## config.mk

```make
export PLATFORM = ihp-sg13g2
export DESIGN_NAME = evalstack_arbiter_flat
export DESIGN_NICKNAME = d
export VERILOG_FILES = /design/src/rtl/eval_pkg.sv /design/src/rtl/evalstack_arbiter_if.sv /design/src/rtl/eval_req_slot.sv /design/src/rtl/evalstack_arbiter.sv /design/src/flat_wrapper.sv
export SDC_FILE = /design/constraint.sdc
export NUM_CORES = 1
export LEC_CHECK = 0
export ABC_CLOCK_PERIOD_IN_PS = 2100
export BUFFER_PORTS_ARGS = -buffer_cell sg13g2_buf_2
export CAP_MARGIN = 20
export CORE_ASPECT_RATIO = 0.9
export CORE_MARGIN = 20
export CORE_UTILIZATION = 40
export CTS_BUF_LIST = sg13g2_buf_4
export DETAILED_ROUTE_END_ITERATION = 10
export PLACE_DENSITY = 0.65
export SYNTH_ARGS = -nofsm -noshare
export SYNTH_HDL_FRONTEND = slang
export SYNTH_SLANG_ARGS = --single-unit
export TNS_END_PERCENT = 50
```

## constraint.sdc

```tcl
create_clock -name clk -period 2.1 [get_ports clk]
set_input_delay 0.525 -clock clk [delete_from_list [all_inputs] [get_ports clk]]
set_output_delay 0.525 -clock clk [all_outputs]
set_load 0.1 [all_outputs]
```

## src/rtl/eval_pkg.sv

```systemverilog
// Shared types for the evaluation-stack arbiter: FSM states and the pending-slot record.
package eval_pkg;

  localparam int unsigned DW_DEF = 32;

  typedef enum logic [1:0] {
    IDLE   = 2'd0,
    BUSY   = 2'd1,
    LOCKED = 2'd2
  } state_e;

  typedef struct packed {
    logic              valid;
    logic              push;
    logic [DW_DEF-1:0] data;
  } slot_t;

endpackage

```

## src/rtl/evalstack_arbiter_if.sv

```systemverilog
// Requester-side and stack-side signals of the evaluation-stack arbiter.
interface evalstack_arbiter_if #(
  parameter int unsigned DW    = 32,
  parameter int unsigned DEPTH = 256
);
  localparam int unsigned DEPTH_W = $clog2(DEPTH + 1);

  logic               r0_trigger;
  logic               r0_push;
  logic [DW-1:0]      r0_write;
  logic               r0_lock;
  logic [DW-1:0]      r0_read;
  logic               r0_done;
  logic               r1_trigger;
  logic               r1_push;
  logic [DW-1:0]      r1_write;
  logic               r1_lock;
  logic [DW-1:0]      r1_read;
  logic               r1_done;
  logic               evaltrigger;
  logic               evalpush;
  logic [DW-1:0]      evalwrite;
  logic [DW-1:0]      evalread;
  logic               evaldone;
  logic [DEPTH_W-1:0] depth;
  logic               err_ovf;
  logic               err_unf;

  // Arbiter side
  modport slave (
    input  r0_trigger, r0_push, r0_write, r0_lock,
    input  r1_trigger, r1_push, r1_write, r1_lock,
    input  evalread, evaldone,
    output r0_read, r0_done, r1_read, r1_done,
    output evaltrigger, evalpush, evalwrite, depth, err_ovf, err_unf
  );

  // Environment side (requesters plus stack)
  modport master (
    output r0_trigger, r0_push, r0_write, r0_lock,
    output r1_trigger, r1_push, r1_write, r1_lock,
    output evalread, evaldone,
    input  r0_read, r0_done, r1_read, r1_done,
    input  evaltrigger, evalpush, evalwrite, depth, err_ovf, err_unf
  );

endinterface

```

## src/rtl/eval_req_slot.sv

```systemverilog
// Per-requester capture register: holds one trigger until the arbiter retires it.
module eval_req_slot
  import eval_pkg::*;
(
  input  logic              clk,
  input  logic              rst_n,
  input  logic              i_trigger,
  input  logic              i_push,
  input  logic [DW_DEF-1:0] i_data,
  input  logic              i_clear,
  output slot_t             o_pend
);

  slot_t r_slot;

  // Load on trigger when empty; a trigger while full is ignored; clear wins over load
  always_ff @(posedge clk or negedge rst_n) begin
    if (!rst_n) begin
      r_slot <= '0;
    end else if (i_clear) begin
      r_slot.valid <= 1'b0;
    end else if (i_trigger && !r_slot.valid) begin
      r_slot.valid <= 1'b1;
      r_slot.push  <= i_push;
      r_slot.data  <= i_data;
    end
  end

  // Bypass an empty slot so a fresh trigger can be issued in its own cycle
  always_comb begin
    o_pend = r_slot;
    if (!r_slot.valid) begin
      o_pend.valid = i_trigger;
      o_pend.push  = i_push;
      o_pend.data  = i_data;
    end
  end

endmodule

```

## src/rtl/evalstack_arbiter.sv

```systemverilog
// Two-requester round-robin arbiter for the evaluation-stack port with depth guarding.
module evalstack_arbiter
  import eval_pkg::*;
#(
  parameter int unsigned DEPTH = 256,
  parameter int unsigned DW    = DW_DEF
) (
  input logic                 clk,
  input logic                 rst_n,
  evalstack_arbiter_if.slave  bus
);

  localparam int unsigned DEPTH_W = $clog2(DEPTH + 1);
  localparam logic [DEPTH_W-1:0] FULL = DEPTH_W'(DEPTH);

  state_e               r_state, w_state_d;
  logic                 r_owner, r_last_grant;
  logic [DEPTH_W-1:0]   r_depth, w_depth_eff;
  logic                 r_trig, r_push, r_err_ovf, r_err_unf;
  logic [DW-1:0]        r_wr;
  logic [1:0][DW-1:0]   r_read;
  logic [1:0]           r_done;

  slot_t      w_pend0, w_pend1, w_sel;
  logic [1:0] w_lock, w_own, w_elig, w_req, w_clear;
  logic       w_done_now, w_last_eff, w_win, w_rej_ovf, w_rej_unf, w_reject, w_issue;

  eval_req_slot u_slot0 (
    .clk       (clk),
    .rst_n     (rst_n),
    .i_trigger (bus.r0_trigger),
    .i_push    (bus.r0_push),
    .i_data    (bus.r0_write),
    .i_clear   (w_clear[0]),
    .o_pend    (w_pend0)
  );

  eval_req_slot u_slot1 (
    .clk       (clk),
    .rst_n     (rst_n),
    .i_trigger (bus.r1_trigger),
    .i_push    (bus.r1_push),
    .i_data    (bus.r1_write),
    .i_clear   (w_clear[1]),
    .o_pend    (w_pend1)
  );

  assign w_lock = {bus.r1_lock, bus.r0_lock};
  assign w_own  = r_owner ? 2'b10 : 2'b01;

  // Arbitration: on evaldone the next op is chosen against the post-completion depth
  always_comb begin
    w_done_now  = (r_state == BUSY) && bus.evaldone;
    w_last_eff  = w_done_now ? r_owner : r_last_grant;
    w_depth_eff = r_depth;
    if (w_done_now) begin
      w_depth_eff = r_push ? r_depth + DEPTH_W'(1) : r_depth - DEPTH_W'(1);
    end
    case (r_state)
      IDLE:    w_elig = 2'b11;
      LOCKED:  w_elig = w_lock[r_owner] ? w_own : 2'b11;
      // Owner's slot is retiring now, so only the other requester can follow
      BUSY:    w_elig = (bus.evaldone && !w_lock[r_owner]) ? ~w_own : 2'b00;
      default: w_elig = 2'b00;
    endcase
    w_req     = w_elig & {w_pend1.valid, w_pend0.valid};
    w_win     = (w_req == 2'b11) ? ~w_last_eff : w_req[1];
    w_sel     = w_win ? w_pend1 : w_pend0;
    w_rej_ovf = (|w_req) && w_sel.push && (w_depth_eff == FULL);
    w_rej_unf = (|w_req) && !w_sel.push && (w_depth_eff == '0);
    w_reject  = w_rej_ovf || w_rej_unf;
    w_issue   = (|w_req) && !w_reject;
    w_clear[0] = (w_done_now && !r_owner) || (w_reject && !w_win);
    w_clear[1] = (w_done_now && r_owner) || (w_reject && w_win);
  end

  // FSM next state
  always_comb begin
    w_state_d = r_state;
    case (r_state)
      BUSY:    if (bus.evaldone) w_state_d = w_lock[r_owner] ? LOCKED : IDLE;
      LOCKED:  if (!w_lock[r_owner]) w_state_d = IDLE;
      default: ;
    endcase
    if (w_issue) begin
      w_state_d = BUSY;
    end else if (w_reject) begin
      w_state_d = IDLE;
    end
  end

  // FSM state register
  always_ff @(posedge clk or negedge rst_n) begin
    if (!rst_n) r_state <= IDLE;
    else        r_state <= w_state_d;
  end

  // Datapath: stack strobe, completion, depth tracking and sticky errors
  always_ff @(posedge clk or negedge rst_n) begin
    if (!rst_n) begin
      r_owner      <= 1'b0;
      r_last_grant <= 1'b1;
      r_depth      <= '0;
      r_trig       <= 1'b0;
      r_push       <= 1'b0;
      r_wr         <= '0;
      r_read       <= '0;
      r_done       <= 2'b00;
      r_err_ovf    <= 1'b0;
      r_err_unf    <= 1'b0;
    end else begin
      r_trig <= 1'b0;
      r_done <= 2'b00;
      if (w_done_now) begin
        r_depth          <= w_depth_eff;
        r_last_grant     <= r_owner;
        r_done[r_owner]  <= 1'b1;
        if (!r_push) r_read[r_owner] <= bus.evalread;
      end
      if (w_issue) begin
        r_trig  <= 1'b1;
        r_push  <= w_sel.push;
        r_wr    <= w_sel.data;
        r_owner <= w_win;
      end
      if (w_reject) begin
        if (w_rej_ovf) r_err_ovf <= 1'b1;
        if (w_rej_unf) r_err_unf <= 1'b1;
        r_done[w_win] <= 1'b1;
        r_read[w_win] <= '0;
      end
    end
  end

  assign bus.evaltrigger = r_trig;
  assign bus.evalpush    = r_push;
  assign bus.evalwrite   = r_wr;
  assign bus.r0_read     = r_read[0];
  assign bus.r1_read     = r_read[1];
  assign bus.r0_done     = r_done[0];
  assign bus.r1_done     = r_done[1];
  assign bus.depth       = r_depth;
  assign bus.err_ovf     = r_err_ovf;
  assign bus.err_unf     = r_err_unf;

endmodule

```

## src/flat_wrapper.sv

```systemverilog
// flat-port wrapper written by rule: the top's interface ports become plain ports
module evalstack_arbiter_flat import eval_pkg::*;
#(
  parameter int unsigned DEPTH = 256,
  parameter int unsigned DW    = DW_DEF
)
  (clk, rst_n, bus_r0_trigger, bus_r0_push, bus_r0_write, bus_r0_lock, bus_r1_trigger, bus_r1_push, bus_r1_write, bus_r1_lock, bus_evalread, bus_evaldone, bus_r0_read, bus_r0_done, bus_r1_read, bus_r1_done, bus_evaltrigger, bus_evalpush, bus_evalwrite, bus_depth, bus_err_ovf, bus_err_unf);
  evalstack_arbiter_if #(.DW(DW), .DEPTH(DEPTH)) bus_i ();
  input logic clk;
  input logic rst_n;
  input wire logic [$bits(bus_i.r0_trigger)-1:0] bus_r0_trigger;
  input wire logic [$bits(bus_i.r0_push)-1:0] bus_r0_push;
  input wire logic [$bits(bus_i.r0_write)-1:0] bus_r0_write;
  input wire logic [$bits(bus_i.r0_lock)-1:0] bus_r0_lock;
  input wire logic [$bits(bus_i.r1_trigger)-1:0] bus_r1_trigger;
  input wire logic [$bits(bus_i.r1_push)-1:0] bus_r1_push;
  input wire logic [$bits(bus_i.r1_write)-1:0] bus_r1_write;
  input wire logic [$bits(bus_i.r1_lock)-1:0] bus_r1_lock;
  input wire logic [$bits(bus_i.evalread)-1:0] bus_evalread;
  input wire logic [$bits(bus_i.evaldone)-1:0] bus_evaldone;
  output wire logic [$bits(bus_i.r0_read)-1:0] bus_r0_read;
  output wire logic [$bits(bus_i.r0_done)-1:0] bus_r0_done;
  output wire logic [$bits(bus_i.r1_read)-1:0] bus_r1_read;
  output wire logic [$bits(bus_i.r1_done)-1:0] bus_r1_done;
  output wire logic [$bits(bus_i.evaltrigger)-1:0] bus_evaltrigger;
  output wire logic [$bits(bus_i.evalpush)-1:0] bus_evalpush;
  output wire logic [$bits(bus_i.evalwrite)-1:0] bus_evalwrite;
  output wire logic [$bits(bus_i.depth)-1:0] bus_depth;
  output wire logic [$bits(bus_i.err_ovf)-1:0] bus_err_ovf;
  output wire logic [$bits(bus_i.err_unf)-1:0] bus_err_unf;
  assign bus_i.r0_trigger = bus_r0_trigger;
  assign bus_i.r0_push = bus_r0_push;
  assign bus_i.r0_write = bus_r0_write;
  assign bus_i.r0_lock = bus_r0_lock;
  assign bus_i.r1_trigger = bus_r1_trigger;
  assign bus_i.r1_push = bus_r1_push;
  assign bus_i.r1_write = bus_r1_write;
  assign bus_i.r1_lock = bus_r1_lock;
  assign bus_i.evalread = bus_evalread;
  assign bus_i.evaldone = bus_evaldone;
  assign bus_r0_read = bus_i.r0_read;
  assign bus_r0_done = bus_i.r0_done;
  assign bus_r1_read = bus_i.r1_read;
  assign bus_r1_done = bus_i.r1_done;
  assign bus_evaltrigger = bus_i.evaltrigger;
  assign bus_evalpush = bus_i.evalpush;
  assign bus_evalwrite = bus_i.evalwrite;
  assign bus_depth = bus_i.depth;
  assign bus_err_ovf = bus_i.err_ovf;
  assign bus_err_unf = bus_i.err_unf;
  evalstack_arbiter #(.DEPTH(DEPTH), .DW(DW)) u_core (.clk(clk), .rst_n(rst_n), .bus(bus_i));
endmodule
```

==> impl_metrics.csv, run 1 <==
group,metric,value,unit
route,dr.pass1.iters,4,
logic_synthesis,ys_top_cells_by_area,"dfrbpq_1 54%, mux2_1 15%, a21oi_1 5.9%",
setup_path,cp.required,2.36,ns
setup_path,cp_common_cell,"nand4_1",
timing,relSlewSlack,90.23,%
cts,clk_pin_slew,0.04,ns
global_route,antenna_found_initial,0,
timing,max_freq,526.5,MHz
logic_synthesis,synth_comb_area_leader,"simple AND/OR/NAND/NOR gates",
timing,fin_skew,0.01405,ns
timing,fin_ws,0.2005,ns
logic_synthesis,ys.warnings.count,1,
logic_synthesis,synthCells,858,
floorplan,die_x,254.1,um
cts,cts-resized-gates,0,
layout,layout-drive-gt1-share,25.65,%
cts,postCtsSetupBuffers,0,
layout,layout_commonest_cell,"buf_2",
status,status,"finished, violations left",
layout,nFillCells,2349,
global_route,grt_use_total,7.991,%
layout,finalNetCount,1295,
route,wl,36190,um
logic_synthesis,avgSynthCellArea,19.23,sq um
placed_design,place_ws,-0.05733,ns
power,power_density,904.8,nW/um^2
power,ir_drop,0.01248,V
logic_synthesis,synth_area,16500,sq um
route,final_antenna_net_count,0,
cts,cts_buffers,49,
route,wl_per_cell,30.23,um
logic_synthesis,yosysTopAreaCellShare,54.34,%
logic_synthesis,synth_cell_types,32,
route,route.metal4.wl,162,um
floorplan,die_area,59120,sq um
flow_run,maxCapViolCount,0,
logic_synthesis,synth_top_cell_by_area,"dfrbpq_1",
cts,tritoncts,"done",
setup_path,end_kind,"register",
cts,clk_latency,0.39,ns
timing,hold_viol,0,
route,drc,0,
placed_design,place_congestion,0.5239,
logic_synthesis,synth-seq-area-share,54.34,%
route,viasPerCell,5.869,
timing,min_period,1.899,ns
power,static-leakage-power,1410,nW
floorplan,io_pins,216,
logic_synthesis,syn-num-nets,963,
floorplan,die_h,232.7,um
cts,cts_buffer_depth,3,
floorplan,core_area,40370,sq um
floorplan,n_tap_cell,0,
timing,drv_slew,0,
timing,post-route-period-util,90.45,%
route,dr_wl_metal3,16000,um
timing,whs,0.2965,ns
timing,finalSetupViolCount,0,
placed_design,hpwlAfterDp,28800,um
logic_synthesis,synth-seq-cells,183,
global_route,grt_start_max_net_pins,17,
logic_synthesis,synth_compound_area_share,9.428,%
logic_synthesis,synth_xor_area_share,0.7919,%
min_path,hold_class,"register to register",
floorplan,initial_core_util,40.87,%
setup_path,cp-start-kind,"register",
timing,tns,0,ns
setup_path,cp_slowest_cell,"or4_1",
cts,htree_levels,5,
cts,clock-sinks,183,
setup_path,crit_type,"register to register",
status,violations,"max-fanout violations",
logic_synthesis,synth_simple_gate_area_share,15.03,%
layout,n_antenna_cell,0,
setup_path,crit_fanout,8,
global_route,grt_pass1_vias,7691,
floorplan,row_count,50,
setup_path,cp_top_family,"simple AND/OR/NAND/NOR gates",
global_route,grt_pass1_wl,55070,um
setup_path,cp_data_arrival_time,2.16,ns
logic_synthesis,synthFlopType,"dfrbpq_1",
logic_synthesis,synth_mux_area_share,14.63,%
placed_design,placed_cell_area,18920,sq um
setup_path,cp_num_buf_inv,2,
setup_path,max_stage_delay,0.31,ns
setup_path,reg2reg_setup_slack,0.20,ns
cts,ctsHoldBuffers,0,
route,vias,7025,
layout,synthToLayoutAreaGrowth,19.30,%
layout,mostFrequentLayoutCells,"229 x buf_2, 183 x dfrbpq_1, 133 x mux2_1, 107 x a21oi_1, 106 x buf_1",
layout,fin_area,19680,sq um
global_route,overflow,0,
route,drt_iter0_drc,344,
setup_path,crit_chain,"or4_1 -> or4_1 -> nand4_1 -> nand4_1 -> nand4_1 -> nand4_1 -> buf_4 -> buf_2 -> mux2_1",
timing,worst_pin_slew,0.2449,ns
placed_design,portBuffers,215,
timing,rsz0062_at_grt,"no",
route,metal2_length,20030,um
cts,clockRootBuffer,"buf_4",
timing,drv_fanout,1,
registers in the layout, summed over array words and instances, names as in the netlist, 2 cells and up:
register               flops
u_core.u_slot0.r_slot     34
u_core.u_slot1.r_slot     34
u_core.bus.evalwrite      32
u_core.bus.r0_read        32
u_core.bus.r1_read        32
u_core.bus.depth           9
u_core.r_done              2
u_core.r_state             2
tightest hold or removal path, delay by kind of cell, from the launching register on:
kind / cells / cell delay (ns)
AND/OR/NAND/NOR: 1 / 0.04
flip-flops: 1 / 0.18
AO/OA/AOI/OAI: 1 / 0.04
layer usage:
layer / track usage (%) / vias up / part of all wire [%]
Metal1: - / 3778 / -
Metal2: 19.70 / 3204 / 55
Metal3: 12.97 / 43 / 44
Metal4: 0 / 0 / 0.45
Metal5: 0 / - / 0
metrics by stage:
stage / std cells / total power, mW / utilization (%)
floorplan: 858 / 14.38 / -
global placement: 1139 / 16.08 / 46.87
global route: 1197 / 18.64 / 48.76
CTS: 1197 / 17.92 / 48.76
finish: 1197 / 17.81 / 48.76
detailed placement: 1139 / 16.17 / 46.87
cells in the mapped netlist, types with 2 or more instances:
cell type / number
a21o_1: 5
a21oi_1: 107
a221oi_1: 3
a22oi_1: 36
and2_1: 11
and3_1: 4
buf_1: 47
buf_16: 3
buf_2: 14
buf_4: 8
buf_8: 8
dfrbpq_1: 183
inv_1: 8
mux2_1: 133
nand2_1: 43
nand2b_1: 35
nand3_1: 8
nand3b_1: 4
nand4_1: 10
nor2_1: 77
nor2b_1: 68
nor3_1: 7
nor4_1: 3
nor4_2: 2
o21ai_1: 8
or2_1: 6
or3_1: 2
or4_1: 4
xnor2_1: 3
xor2_1: 6
final timing paths:
| check | start | endpoint | cells after the start |
|---|---|---|---|
| worst max-delay path | u_core.bus.depth[1]$_DFFE_PN0P_ | u_core.u_slot1.r_slot[3]$_DFFE_PN0P_ | 9 |
| worst min-delay path | u_core.bus.r0_read[7]$_DFF_PN0_ | u_core.bus.r0_read[7]$_DFF_PN0_ | 2 |
| worst max register to register | u_core.bus.depth[1]$_DFFE_PN0P_ | u_core.u_slot1.r_slot[3]$_DFFE_PN0P_ | 9 |
| worst min register to register | u_core.bus.r0_read[7]$_DFF_PN0_ | u_core.bus.r0_read[7]$_DFF_PN0_ | 2 |
| max in group asynchronous | rst_n | u_core.r_last_grant$_DFF_PN1_ | 4 |
| min in group asynchronous | rst_n | u_core.bus.r0_read[0]$_DFF_PN0_ | 1 |
kinds of logic (layout without fill, tap and decap cells):
kind of cell,count (synthesis),in the layout
buffers and inverters,88,427
multiplexers,133,133
AO/OA/AOI/OAI,160,160
flip-flops,183,183
XOR/XNOR,9,9
AND/OR/NAND/NOR,285,285
report_power, final:
group | switching (mW) | internal, mW
clock network | 0.879 | 0.868
registers | 0.639 | 7.07
logic | 5.50 | 2.85
cell type report:
cell class / count / area, sq um / area share [%]
clock buffers: 49 / 711.2 / 3.614
clock inverters: 9 / 48.99 / 0.2489
inverters: 8 / 43.55 / 0.2212
multi-input cells: 587 / 6581 / 33.43
flip-flops and latches: 183 / 8965 / 45.55
repair buffers: 361 / 3333 / 16.93
Power figures use the tool's default switching activity.
==> inputs of run 2 (changes only) <==
Settings changed: PLACE_DENSITY 0.65 to 0.66, SYNTH_HIERARCHICAL set to 1.
==> impl_metrics.csv, run 2 <==
group,metric,value,unit
status,status,"finished, violations left",
status,violations,"max-fanout violations",
layout,layout_commonest_cell,"buf_2",
route,viasPerCell,5.910,
setup_path,critPathLaunch,"u_core/bus.depth[3]$_DFFE_PN0P_",
global_route,grt_pass1_wl,52660,um
min_path,hold_class,"register to register",
timing,rsz0062_at_grt,"yes",
timing,hold_viol,0,
global_route,grt_start_max_net_pins,17,
flow_run,maxCapViolCount,0,
route,vias,6601,
logic_synthesis,synthCells,748,
route,wl,35180,um
timing,drv_slew,0,
setup_path,reg2reg_setup_slack,0.11,ns
logic_synthesis,avgSynthCellArea,21.62,sq um
global_route,antenna_found_initial,0,
layout,finalNetCount,1214,
floorplan,initial_core_util,41.24,%
setup_path,cp-start-kind,"register",
floorplan,io_pins,216,
timing,fin_skew,0.009981,ns
power,total_power,17.82,mW
setup_path,r2r_start,"u_core/bus.depth[3]$_DFFE_PN0P_",
timing,max_freq,502.6,MHz
route,drc,0,
cts,clk_latency,0.40,ns
setup_path,crit_fanout,8,
cts,htree_levels,5,
floorplan,row_count,49,
logic_synthesis,synth_mux_area_share,22.45,%
setup_path,crit_chain,"or4_1 -> nor4_2 -> a22oi_1 -> xnor2_1 -> xor2_1 -> nor3_2 -> a21o_1 -> nor3_2 -> buf_8 -> buf_4 -> mux2_1",
layout,n_antenna_cell,0,
timing,min_period,1.990,ns
timing,drv_fanout,1,
setup_path,cp_common_cell,"nor3_2",
floorplan,n_tap_cell,0,
logic_synthesis,synthFlopType,"dfrbpq_1",
setup_path,crit_type,"register to register",
setup_path,cp_data_arrival_time,2.26,ns
setup_path,r2r_cells,11,
logic_synthesis,synth_compound_area_share,5.374,%
layout,synthToLayoutAreaGrowth,20.17,%
timing,relSlewSlack,83.50,%
logic_synthesis,synth-seq-area-share,55.44,%
setup_path,cp.required,2.37,ns
cts,cts_buffer_depth,3,
power,power_density,917.1,nW/um^2
logic_synthesis,syn-num-nets,853,
route,drt_iter0_drc,257,
cts,clock-sinks,183,
placed_design,hpwlAfterDp,27860,um
route,dr.pass1.iters,4,
setup_path,crit_path_end,"u_core/u_slot1/r_slot[0]$_DFFE_PN0P_",
logic_synthesis,synth_cell_types,35,
global_route,grt_use_total,7.922,%
timing,finalSetupViolCount,0,
timing,worst_pin_slew,0.4137,ns
cts,cts_buffers,49,
logic_synthesis,synth_top_cell_by_area,"dfrbpq_1",
layout,mostFrequentLayoutCells,"229 x buf_2, 199 x mux2_1, 177 x dfrbpq_1, 138 x nand2_1, 119 x buf_1",
logic_synthesis,yosysTopAreaCellShare,55.44,%
placed_design,place_congestion,0.5437,
setup_path,max_stage_delay,0.26,ns
layout,layout-drive-gt1-share,27.75,%
placed_design,portBuffers,215,
setup_path,cp_slowest_cell,"or4_1",
setup_path,end_kind,"register",
global_route,grt_pass1_vias,7148,
floorplan,core_area,39210,sq um
floorplan,die_area,58130,sq um
timing,tns,0,ns
power,static-leakage-power,1350,nW
route,wl_per_cell,31.50,um
logic_synthesis,synth_area,16170,sq um
logic_synthesis,synth_comb_area_leader,"multiplexers",
cts,clockRootBuffer,"buf_4",
cts,clk_pin_slew,0.05,ns
timing,whs,0.2992,ns
global_route,overflow,0,
logic_synthesis,synth_simple_gate_area_share,9.863,%
min_path,hold_path_startpoint,"u_core/bus.r0_read[8]$_DFF_PN0_",
cts,ctsHoldBuffers,0,
setup_path,timing.rr.end,"u_core/u_slot1/r_slot[0]$_DFFE_PN0P_",
power,ir_drop,0.01484,V
logic_synthesis,synth_commonest_cells,"199 x mux2_1, 183 x dfrbpq_1, 138 x nand2_1",
floorplan,die_x,251.9,um
floorplan,die_h,230.7,um
logic_synthesis,synth-seq-cells,183,
cts,tritoncts,"done",
logic_synthesis,ys.warnings.count,6,
layout,reg.largest.list,"u_core/u_slot0/r_slot: 34 flops, u_core/u_slot1/r_slot: 34 flops",
logic_synthesis,yosysMostFrequentCell,"mux2_1",
route,final_antenna_net_count,0,
timing,post-route-period-util,94.75,%
logic_synthesis,ys_top_cells_by_area,"dfrbpq_1 55%, mux2_1 22%, nand2_1 6.2%",
logic_synthesis,synth_xor_area_share,1.167,%
run 2: cell types whose count changed after synthesis, sizes merged, moves of 34 or more:
cell / change
a21oi: -38
mux2: +67
nand2b: -34
nor2: -61
nor2b: -65
nand2: +95
run 2: power by group:
group | total [mW] | switching [mW] | internal [mW]
Clock | 1.74 | 0.867 | 0.869
Sequential | 7.72 | 0.643 | 7.07
Combinational | 8.37 | 5.27 | 3.10
run 2: per-layer routing:
metal   up-vias  global-route usage, %  wire length, um
Metal1     3457                      -                -
Metal2     3078                  18.21            17890
Metal3       66                  13.81            16960
Metal4        0                      0              333
Metal5        -                      0                0
run 2: critical path, delay by kind of cell (launching register included):
family	cells	cell delay, ns
XOR/XNOR	2	0.36
AO/OA/AOI/OAI	2	0.28
buffers and inverters	2	0.26
AND/OR/NAND/NOR	4	0.57
multiplexers	1	0.18
flip-flops	1	0.22
run 2: layout make-up:
class / count / area, sq um
Sequential cell: 183 / 8976
Multi-Input combinational cell: 499 / 6294
Timing Repair Buffer: 365 / 3337
Clock buffer: 49 / 711.2
Clock inverter: 10 / 54.43
Fill cell: 2263 / 19780
Inverter: 11 / 59.88
run 2: worst min-delay path by stage:
| stage | end | depth (start not counted) | slack [ns] |
|---|---|---|---|
| 3_5_place_dp | u_core/bus.err_ovf$_DFFE_PN0P_ | 2 | 0.29 |
| 2_1_floorplan | u_core/r_last_grant$_DFF_PN1_ | 2 | 0.30 |
| 4_1_cts | u_core/bus.r1_read[29]$_DFF_PN0_ | 3 | 0.28 |
| 6_report | u_core/bus.r0_read[8]$_DFF_PN0_ | 2 | 0.30 |
| 5_1_grt | u_core/bus.r0_read[27]$_DFF_PN0_ | 3 | 0.25 |
| 3_3_place_gp | u_core/bus.err_ovf$_DFFE_PN0P_ | 2 | 0.28 |
run 2: logic make-up (layout without fill, tap and decap cells):
group / count (synthesis) / in the layout
flops: 183 / 183
mux: 200 / 200
buf+inv: 66 / 435
xor+xnor: 13 / 13
simple gates: 195 / 195
compound gates: 91 / 91
run 2: what timing repair did:
item / in CTS / in global routing
setup buffers: 0 / 5
setup endpoints to repair: 0 / 78
gates resized for setup: 0 / 5
run 2: per-stage QoR:
stage	instances	utilization (%)	cell area (sq um)	worst slack (ns)
final	1117	49.56	19430	0.1102
after global routing	1117	49.56	19430	-0.01122
after CTS	1112	49.42	19380	0.04064
after detailed placement	1053	47.47	18610	-0.2587
after global placement	1053	47.47	18610	-0.2290
after floorplan	748	-	16180	-0.2136
==> inputs of run 3 (changes only) <==
Settings changed: ABC_CLOCK_PERIOD_IN_PS 2100 to 2009.
Clock period 2.1 ns to 2.01 ns, I/O delays scaled along.
==> impl_metrics.csv, run 3 (synthesis gave the netlist of run 2 again) <==
group,metric,value,unit
cts,cts_buffer_depth,3,
cts,htree_levels,5,
setup_path,crit_fanout,8,
timing,relSlewSlack,88.16,%
timing,fin_ws,-0.03090,ns
route,viasPerCell,5.840,
timing,fin_skew,0.01244,ns
global_route,antenna_found_initial,0,
global_route,grt_pass1_vias,7319,
global_route,overflow,0,
setup_path,cp.required,2.28,ns
layout,layout_commonest_cell,"buf_2",
cts,clk_pin_slew,0.05,ns
placed_design,hpwlAfterDp,27740,um
layout,reg.largest.list,"u_core/u_slot0/r_slot: 34 flops, u_core/u_slot1/r_slot: 34 flops",
timing,hold_viol,0,
global_route,grt_pass1_wl,52320,um
timing,drv_slew,0,
route,wl,35080,um
power,power_density,943.5,nW/um^2
route,drt_iter0_drc,255,
timing,min_period,2.041,ns
placed_design,placed_cell_area,18670,sq um
floorplan,initial_core_util,41.24,%
route,final_antenna_net_count,0,
cts,clk_latency,0.39,ns
layout,layout-drive-gt1-share,29.84,%
floorplan,die_h,230.7,um
cts,clockRootBuffer,"buf_4",
layout,fin_area,20020,sq um
placed_design,place_congestion,0.5419,
timing,worst_pin_slew,0.2970,ns
layout,final_cells,1136,
timing,rsz0062_at_grt,"yes",
cts,tritoncts,"done",
global_route,grt_use_total,7.837,%
floorplan,row_count,49,
route,wl_per_cell,30.88,um
timing,max_freq,490.0,MHz
setup_path,end_kind,"register",
cts,ctsHoldBuffers,0,
cts,cts_buffers,49,
power,ir_drop,0.01366,V
placed_design,portBuffers,215,
timing,whs,0.2858,ns
power,static-leakage-power,1337,nW
layout,finalNetCount,1232,
setup_path,crit_type,"register to register",
placed_design,dpl.cell_count,1059,
timing,finalSetupViolCount,30,
floorplan,die_area,58130,sq um
timing,post-route-period-util,101.5,%
min_path,hold_class,"input port to register",
setup_path,cp-start-kind,"register",
floorplan,n_tap_cell,0,
layout,synthToLayoutAreaGrowth,23.81,%
status,status,"finished, violations left",
layout,n_antenna_cell,0,
floorplan,io_pins,216,
route,drc,0,
layout,mostFrequentLayoutCells,"236 x buf_2, 199 x mux2_1, 174 x dfrbpq_1, 138 x nand2_1, 116 x buf_1",
cts,clock-sinks,183,
status,violations,"max-fanout violations, negative setup slack",
floorplan,die_x,251.9,um
floorplan,core_area,39210,sq um
setup_path,cp_data_arrival_time,2.31,ns
flow_run,maxCapViolCount,0,
timing,drv_fanout,1,
global_route,grt_start_max_net_pins,17,
route,dr.pass1.iters,5,
route,vias,6634,
[run 3: stage by stage]
stage / TNS, ns / power, mW / util (%) / worst slack (ns)
floorplan: -17.94 / 15.08 / - / -0.2811
global placement: -32.52 / 16.82 / 47.60 / -0.3277
detailed placement: -43.18 / 16.91 / 47.62 / -0.5698
CTS: -0.01028 / 18.84 / 50.27 / -0.007703
global route: -5.201 / 19.72 / 51.06 / -0.1231
finish: -0.3311 / 18.89 / 51.06 / -0.03090
[run 3: report_power, final]
| group | total [mW] | internal (mW) | switching (mW) |
|---|---|---|---|
| clock | 1.81 | 0.910 | 0.903 |
| combinational | 9.01 | 3.47 | 5.55 |
| sequential | 8.06 | 7.39 | 0.669 |
[run 3: final cells by class]
class | instances | area, sq um
repair buffers | 383 | 3881
multi-input cells | 499 | 6327
inverters | 11 | 59.88
flip-flops and latches | 183 | 8981
clock buffers | 49 | 711.2
clock inverters | 11 | 59.88
fillers | 2197 | 19190
[run 3: critical path, cell delays in order, from the launching register on]
cell and delay, ns:
dfrbpq_2 0.22, or4_1 0.25, nor4_2 0.16, a22oi_1 0.11, xnor2_1 0.12, xor2_1 0.22
buf_1 0.12, nor3_2 0.04, a21o_1 0.15, nor3_2 0.11, buf_8 0.15, buf_16 0.10
mux2_1 0.16
[run 3: timing repair]
item,in CTS,in global routing
resized for setup,26,29
setup buffers,10,8
pin swaps,10,7
setup endpoints to repair,100,121
[run 3: final timing paths]
check                                                 from                                    end  slack [ns]  depth (start not counted)
min                                       bus_evalread[25]       u_core/bus.r0_read[25]$_DFF_PN0_        0.29                          3
max in group asynchronous                            rst_n  u_core/u_slot1/r_slot[19]$_DFFE_PN0P_        1.06                          4
min in group asynchronous                            rst_n  u_core/u_slot0/r_slot[20]$_DFFE_PN0P_        0.48                          2
min reg2reg                u_core/bus.r0_read[7]$_DFF_PN0_        u_core/bus.r0_read[7]$_DFF_PN0_        0.30                          2
max                        u_core/bus.evalpush$_DFFE_PN0P_  u_core/u_slot1/r_slot[21]$_DFFE_PN0P_       -0.03                         12
max reg2reg                u_core/bus.evalpush$_DFFE_PN0P_  u_core/u_slot1/r_slot[21]$_DFFE_PN0P_       -0.03                         12
[run 3: per-layer routing]
| layer | part of all wire (%) | routed length (um) | track usage, % |
|---|---|---|---|
| Metal2 | 50 | 17680 | 17.53 |
| Metal3 | 49 | 17100 | 14.01 |
| Metal4 | 0.87 | 304 | 0.06578 |
| Metal5 | 0 | 0 | 0 |
